[src/rtl/uc_loader.sv]
// uc_loader: assembles a framed little-endian byte stream into
// microcode words, writes them to the control store, checks the sum.
module uc_loader #(
    parameter int addr_width = 8,
    parameter int data_width = 16
) (
    input  logic                  clk,
    input  logic                  rst_n,
    input  logic                  start,
    input  logic [7:0]            byte_in,
    input  logic                  byte_valid,
    output logic                  byte_ready,
    output logic                  mem_we,
    output logic [addr_width-1:0] mem_adr,
    output logic [data_width-1:0] mem_din,
    output logic                  busy,
    output logic                  done,
    output logic                  err,
    output logic [addr_width:0]   word_count
);

    localparam int BPW = data_width / 8;
    localparam logic [7:0] LAST = 8'(BPW - 1);
    localparam logic [16:0] CAP = 17'd1 << addr_width;

    typedef enum logic [2:0] {
        IDLE, LEN_LO, LEN_HI, DATA, WRITE, CSUM, DONE, ERR
    } state_t;

    state_t                state;
    logic [15:0]           len;
    logic [7:0]            idx;
    logic [7:0]            csum;
    logic [data_width-1:0] asm_word;
    logic [data_width-1:0] word_nxt;
    logic [15:0]           len_full;
    logic [15:0]           wc_next;
    logic                  xfer;

    // Outputs decoded straight from the state register (glitch-free)
    assign byte_ready = (state == LEN_LO) || (state == LEN_HI) ||
                        (state == DATA) || (state == CSUM);
    assign busy = (state != IDLE) && (state != DONE) && (state != ERR);
    assign mem_we = (state == WRITE);

    assign xfer = byte_valid & byte_ready;
    assign len_full = {byte_in, len[7:0]};
    assign wc_next = 16'(word_count) + 16'd1;

    // Drop the incoming byte into its lane of the word being built
    always_comb begin
        word_nxt = asm_word;
        for (int i = 0; i < BPW; i++) begin
            if (idx == 8'(i)) word_nxt[i*8 +: 8] = byte_in;
        end
    end

    // Frame parser, word writer and checksum FSM
    always_ff @(posedge clk or negedge rst_n) begin
        if (!rst_n) begin
            state      <= IDLE;
            len        <= '0;
            idx        <= '0;
            csum       <= '0;
            asm_word   <= '0;
            mem_adr    <= '0;
            mem_din    <= '0;
            done       <= 1'b0;
            err        <= 1'b0;
            word_count <= '0;
        end else begin
            unique case (state)
                IDLE: begin
                    if (start) begin
                        state      <= LEN_LO;
                        done       <= 1'b0;
                        err        <= 1'b0;
                        word_count <= '0;
                        mem_adr    <= '0;
                        csum       <= '0;
                        idx        <= '0;
                    end
                end
                LEN_LO: begin
                    if (xfer) begin
                        len[7:0] <= byte_in;
                        state    <= LEN_HI;
                    end
                end
                LEN_HI: begin
                    if (xfer) begin
                        len[15:8] <= byte_in;
                        idx       <= '0;
                        if ({1'b0, len_full} > CAP) begin
                            state <= ERR;
                            err   <= 1'b1;
                        end else if (len_full == 16'd0) begin
                            state <= CSUM;
                        end else begin
                            state <= DATA;
                        end
                    end
                end
                DATA: begin
                    if (xfer) begin
                        asm_word <= word_nxt;
                        csum     <= csum + byte_in;
                        if (idx == LAST) begin
                            idx     <= '0;
                            mem_din <= word_nxt;
                            state   <= WRITE;
                        end else begin
                            idx <= idx + 8'd1;
                        end
                    end
                end
                WRITE: begin
                    mem_adr    <= mem_adr + addr_width'(1);
                    word_count <= word_count + (addr_width + 1)'(1);
                    state      <= (wc_next == len) ? CSUM : DATA;
                end
                CSUM: begin
                    if (xfer) begin
                        if (byte_in == csum) begin
                            state <= DONE;
                            done  <= 1'b1;
                        end else begin
                            state <= ERR;
                            err   <= 1'b1;
                        end
                    end
                end
                DONE:    state <= IDLE;
                ERR:     state <= IDLE;
                default: state <= IDLE;
            endcase
        end
    end

endmodule

[config.mk]
export PLATFORM = ihp-sg13g2
export DESIGN_NAME = uc_loader
export DESIGN_NICKNAME = d
export VERILOG_FILES = /design/src/rtl/uc_loader.sv
export SDC_FILE = /design/constraint.sdc
export NUM_CORES = 1
export LEC_CHECK = 0
export ABC_AREA = 0
export BUFFER_PORTS_ARGS = -buffer_cell sg13g2_buf_2
export CAP_MARGIN = 10
export CORE_MARGIN = 20
export CORE_UTILIZATION = 35
export DETAILED_ROUTE_END_ITERATION = 10
export GPL_ROUTABILITY_DRIVEN = 0
export GPL_TIMING_DRIVEN = 1
export SLEW_MARGIN = 25
export SYNTH_ARGS = -nofsm -noshare
export SYNTH_HDL_FRONTEND = slang
export SYNTH_SLANG_ARGS = --single-unit
[constraint.sdc]
create_clock -name clk -period 2.33 [get_ports clk]
set_input_delay 0.233 -clock clk [delete_from_list [all_inputs] [get_ports clk]]
set_output_delay 0.233 -clock clk [all_outputs]
set_load 0.05 [all_outputs]
==> summary.md, run 1 <==
| Metric | Value |
|---|---|
| Cts repair resizes | `0` |
| Vias/cell | `6.46` |
| Achievable clock frequency | `567 MHz` |
| Post-Syn Nets | `479` |
| Chip width | `190 µm` |
| Final Core Density | `40.8%` |
| Max-fanout violation count | `1` |
| Critical Path, Cell by Cell | `nor2b_1 > nand3_1 > nor3_1 > buf_1 > mux2_1` |
| CTS tree | `done` |
| Maxcap violations | `0` |
| Slowest stage delay, CP | `450 ps` |
| Clk buf depth | `2` |
| Synth unique cells | `34` |
| CTS clk-pin slew, worst paths | `30 ps` |
| FF-to-FF path depth | `5` |
| Largest net degree at the start of global routing | `17` |
| Routed Antenna Nets | `0` |
| Leading cell type in the layout, fill and taps excluded | `dfrbpq_1` |
| Setup bufs post-CTS | `0` |
| Ports | `50` |
| GRT Total Usage | `5.58%` |
| Worst Path Arrival | `1930 ps` |
| Drt total wl | `14.7 mm` |
| First drt pass iteration count | `4` |
| Number of DRC markers in iteration 0 | `137` |
| Mapped cell area | `7920 µm²` |
| Number of global-route vias before repair | `3558` |
| Cells after Synth | `467` |
| Share of cells above drive strength 1 | `13.4%` |
| Core ar. | `22100 µm²` |
| Remaining DRCs | `0` |
| Ys flop type | `dfrbpq_1` |
| Worst-margin pin slew | `446 ps` |
| Top cell type's share of synthesized area | `48.3%` |
| Initial antenna violation count | `0` |
| Initial Utilization | `35.9%` |
| Failing checks | `fanout limit` |
| Ant. Diodes | `0` |
| Crit start category | `register` |
| Die ar. | `36200 µm²` |
| Synth Register Bits | `78` |
| Worst reg2reg setup slack | `570 ps` |
| Pwr dens | `653 nW/µm²` |
| Global route total overflow | `0` |
| Port buffer count | `49` |
| Crit-path max FO | `8` |
| RSZ-0062 raised after global routing | `no` |
| Post-CTS Hold Fix Bufs | `0` |
| Most frequent cells in the layout | `dfrbpq_1, o21ai_1, mux2_1, buf_2, nor2_1` |
| Ys Warns | `1` |
| Crit. End Element | `register` |
| Via count | `3473` |
| Largest area contributor in the netlist | `dfrbpq_1` |
| Avg WL per Cell | `27.4 µm` |
| Dpl hpwl | `11.3 mm` |
| Seq/Total Area, Yosys | `48.3%` |
| Leakage | `867 nW` |
| Final worst-path cycle share | `75.6%` |
| Num CTS Buffers | `17` |
| Min cycle time layout | `1760 ps` |
| Site Rows | `39` |
| First-pass GRT wire length | `23.3 mm` |
| Root buffer cell | `buf_8` |
| Syn avg cell area | `17.0 µm²` |
| Die Ht | `190 µm` |
| Worst vdd ir | `0.00750 V` |
| Final Hold Viols | `0` |
| H-Tree Depth | `4` |
| Setup TNS Final | `0 ps` |
| Area contributors post-synth | `dfrbpq_1, mux2_1, o21ai_1` |
| Status | `finished, violations left` |
| Nets@finish | `550` |
| Slew Viols, Final | `0` |
| Tap Cells | `0` |
| CP Class | `register to register` |
| Clock sink total | `78` |
| Crit path required time | `2500 ps` |
| Worst skew pair latency | `290 ps` |
| Synth-to-Final Area Change | `13.9%` |
| Hold crit path type | `input port to async pin` |
| Final Skew | `3.57 ps` |
| Rel. slew slack | `82.2%` |
| Final setup fails | `0` |
| CP max-delay cell | `nor3_1` |
==> cell type report <==
cell class,instances,area [µm²]
sequential,78,3820
clock buffer,17,749
timing repair buffer,88,728
multi-input combinational,336,3620
fill,1373,13100
inverter,17,92.5
clock inverter,2,10.9
==> layer usage <==
metal / track usage (%) / wire length (µm) / vias up
Metal1: - / - / 1801
Metal2: 14.2 / 7790 / 1599
Metal3: 8.79 / 6470 / 73
Metal4: 0 / 483 / 0
Metal5: 0 / 0 / -
==> report_power, final <==
group	switching, mW	internal [mW]	total (mW)
Combinational	0.999	0.662	1.66
Sequential	0.267	2.49	2.76
Clock	0.432	1.03	1.46
Total	1.70	4.18	5.88
==> critical path, delay by kind of cell, from the launching register on <==
family | cells | cell delay [ps]
multiplexers | 1 | 220
flip-flops | 1 | 220
buffers and inverters | 1 | 300
AND/OR/NAND/NOR | 3 | 910
==> through the flow <==
stage               area, µm²  power [mW]  instances  setup slack, ps  hold WS (ps)
floorplan                7920        4.05        467              786           271
global placement         8260        4.40        519              572           279
detailed placement       8260        4.45        519              580           285
CTS                      9020        5.93        538              568           146
global route             9020        6.16        538              425           145
finish                   9020        5.88        538              568           152
==> sequential cells by signal, summed over array words and instances (netlist names) <==
signal and flops:
state 3, done 1, csum 8, word_count 9, mem_adr 8, err 1
mem_din 16, idx 8, asm_word 8, len 16
==> cells in the mapped netlist, types with 12 or more instances <==
| master | instances |
|---|---|
| mux2_1 | 49 |
| xnor2_1 | 13 |
| nand3_1 | 12 |
| nand2_1 | 39 |
| nor3_1 | 13 |
| buf_1 | 20 |
| inv_1 | 17 |
| dfrbpq_1 | 78 |
| nor2_1 | 44 |
| a21oi_1 | 22 |
| xor2_1 | 14 |
| and2_1 | 12 |
| o21ai_1 | 60 |
==> cell families after synthesis <==
| group | Yosys count | share of synthesized area [%] |
|---|---|---|
| AOI/OAI and AO/OA | 92 | 10.9 |
| DFF | 78 | 48.3 |
| xor gates and xnor gates | 27 | 4.95 |
| muxes | 49 | 11.2 |
| buffers and inverters | 53 | 6.05 |
| and+or+nand+nor | 168 | 18.6 |
==> path summary, 6_finish.rpt <==
path | start | end
setup / recovery | state[0] | mem_din[12]
hold reg to reg | err | err
hold / removal | rst_n | idx[7]
min in group clk | byte_valid | done
max in group asynchronous | rst_n | mem_din[9]
setup reg to reg | state[0] | mem_din[12]
(Power assumes the default switching activity.)
==> run 2, diff against run 1 <==
==> constraint.sdc (replaced) <==
create_clock -name clk -period 1.6 [get_ports clk]
set_input_delay 0.16 -clock clk [delete_from_list [all_inputs] [get_ports clk]]
set_output_delay 0.16 -clock clk [all_outputs]
set_load 0.05 [all_outputs]
==> run 2 against run 1 <==
Fmax up 25%. Utilization is 0.36 points higher. Via count down 1.8%. Final cell count is 1.7% higher. Hold slack got worse by 62 ps. Sequential share of layout area down 0.37 points. The run still ends with fanout limit unresolved. Combinational power increased by 46%. Global-route usage shrank 0.084 points. Largest power group unchanged. Flip-flop and latch count stayed put. Sequential power increased by 46%. Clock skew up 2.4 ps. Wire length fell by 1.3%.
==> summary.md, run 2 (same netlist as run 1, synthesis figures left out) <==
| Metric | Value |
|---|---|
| Number of global-route vias before repair | `3537` |
| Min cycle time layout | `1410 ps` |
| Die ar. | `36200 µm²` |
| Num CTS Buffers | `17` |
| Avg WL per Cell | `26.6 µm` |
| Worst skew pair latency | `290 ps` |
| Achievable clock frequency | `711 MHz` |
| Final worst-path cycle share | `87.9%` |
| Initial antenna violation count | `0` |
| Clock sink total | `78` |
| Die Ht | `190 µm` |
| Total chip power | `8.57 mW` |
| Core ar. | `22100 µm²` |
| Vias/cell | `6.23` |
| Clk buf depth | `2` |
| Status | `finished, violations left` |
| Slowest stage delay, CP | `230 ps` |
| First-pass GRT wire length | `22.8 mm` |
| Leakage | `866 nW` |
| Setup TNS Final | `0 ps` |
| H-Tree Depth | `4` |
| Worst Path Buf+Inv | `1` |
| CTS clk-pin slew, worst paths | `30 ps` |
| Critical Path, Cell by Cell | `nor4_1 > nand3b_1 > or3_1 > nor2_1 > buf_2 > mux2_1` |
| GRT Total Usage | `5.50%` |
| FILL cells | `1347` |
| First drt pass iteration count | `4` |
| Crit-path leading delay family | `simple AND/OR/NAND/NOR gates` |
| Dpl hpwl | `11.1 mm` |
| Hold Slack | `90.1 ps` |
| Largest registers | `len x16, mem_din x16, word_count x9` |
| Worst-margin pin slew | `235 ps` |
| Chip width | `190 µm` |
| Drt total wl | `14.6 mm` |
| RSZ-0062 raised after global routing | `no` |
| Crit path required time | `1770 ps` |
| Tap Cells | `0` |
| CP Class | `register to register` |
| Initial Utilization | `35.9%` |
| Crit-path max FO | `8` |
| Remaining DRCs | `0` |
| Share of cells above drive strength 1 | `14.1%` |
| CTS tree | `done` |
| Global route total overflow | `0` |
| Pwr dens | `941 nW/µm²` |
| Port buffer count | `49` |
| Worst vdd ir | `0.0179 V` |
| Root buffer cell | `buf_8` |
| Slew Viols, Final | `0` |
| Synth-to-Final Area Change | `14.9%` |
| Final setup fails | `0` |
| Number of DRC markers in iteration 0 | `141` |
| Ant. Diodes | `0` |
| Leading cell type in the layout, fill and taps excluded | `dfrbpq_1` |
| Post-CTS Hold Fix Bufs | `0` |
| Crit start category | `register` |
| Cts repair resizes | `0` |
| Crit. End Element | `register` |
| Site Rows | `39` |
| Via count | `3409` |
| Final Skew | `5.97 ps` |
| Max-fanout violation count | `1` |
| Failing checks | `fanout limit` |
| Routed Antenna Nets | `0` |
| Maxcap violations | `0` |
| CP max-delay cell | `nand3b_1` |
| Final Hold Viols | `0` |
| Ports | `50` |
| Rel. slew slack | `90.6%` |
| Nets@finish | `559` |
| Largest net degree at the start of global routing | `17` |
| Most frequent cells in the layout | `dfrbpq_1, o21ai_1, buf_2` |
| Hold crit path type | `input port to register` |
| Worst Path Arrival | `1580 ps` |
==> run 2: cell count changes in the layout (fill, tap and decap cells not counted), sizes merged <==
cell,delta
buf,+9
==> run 2: area by class of cell <==
class	instances	area [µm²]	area share, %
Sequential cell	78	3820	42.0
Multi-Input combinational cell	336	3620	39.7
Timing Repair Buffer	97	807	8.88
Clock buffer	17	749	8.24
Inverter	17	92.5	1.02
Clock inverter	2	10.9	0.120
==> run 2: power by group <==
| part | switching, mW | internal, mW |
|---|---|---|
| clock network | 0.626 | 1.50 |
| logic | 1.45 | 0.973 |
| registers | 0.387 | 3.63 |
==> run 2: what timing repair did <==
| item | CTS | global route |
|---|---|---|
| setup buffers | 0 | 1 |
| setup endpoints to repair | 0 | 2 |
| hold endpoints to repair | 0 | 0 |
==> run 2: path summary, 6_finish.rpt <==
check | from | to | slack (ps) | cells after the start
max reg2reg | idx[6] | asm_word[3] | 190 | 6
max in group asynchronous | rst_n | word_count[1] | 930 | 3
max | idx[6] | asm_word[3] | 190 | 6
min in group asynchronous | rst_n | csum[4] | 130 | 1
min | byte_valid | done | 90 | 3
min reg2reg | err | err | 290 | 2
==> run 2: tightest hold or removal path, delay by kind of cell <==
kind / cells / cell delay (ps)
and+or+nand+nor: 1 / 50
buffers and inverters: 1 / 80
AOI/OAI and AO/OA: 1 / 60
==> run 2: metrics by stage <==
stage	util [%]	cells	worst slack, ps	instance area (µm²)
global placement	37.7	527	192	8320
CTS	41.1	546	87.8	9080
detailed placement	37.7	527	97.0	8320
floorplan	-	467	56.2	7920
finish	41.2	547	193	9100
global route	41.2	547	64.0	9100
==> run 2: layer usage <==
| layer | global-route usage (%) | routed length, µm | vias to the layer above |
|---|---|---|---|
| Metal2 | 13.5 | 7780 | 1552 |
| Metal1 | - | - | 1818 |
| Metal4 | 0.0247 | 253 | 0 |
| Metal5 | 0 | 0 | - |
| Metal3 | 8.99 | 6530 | 39 |
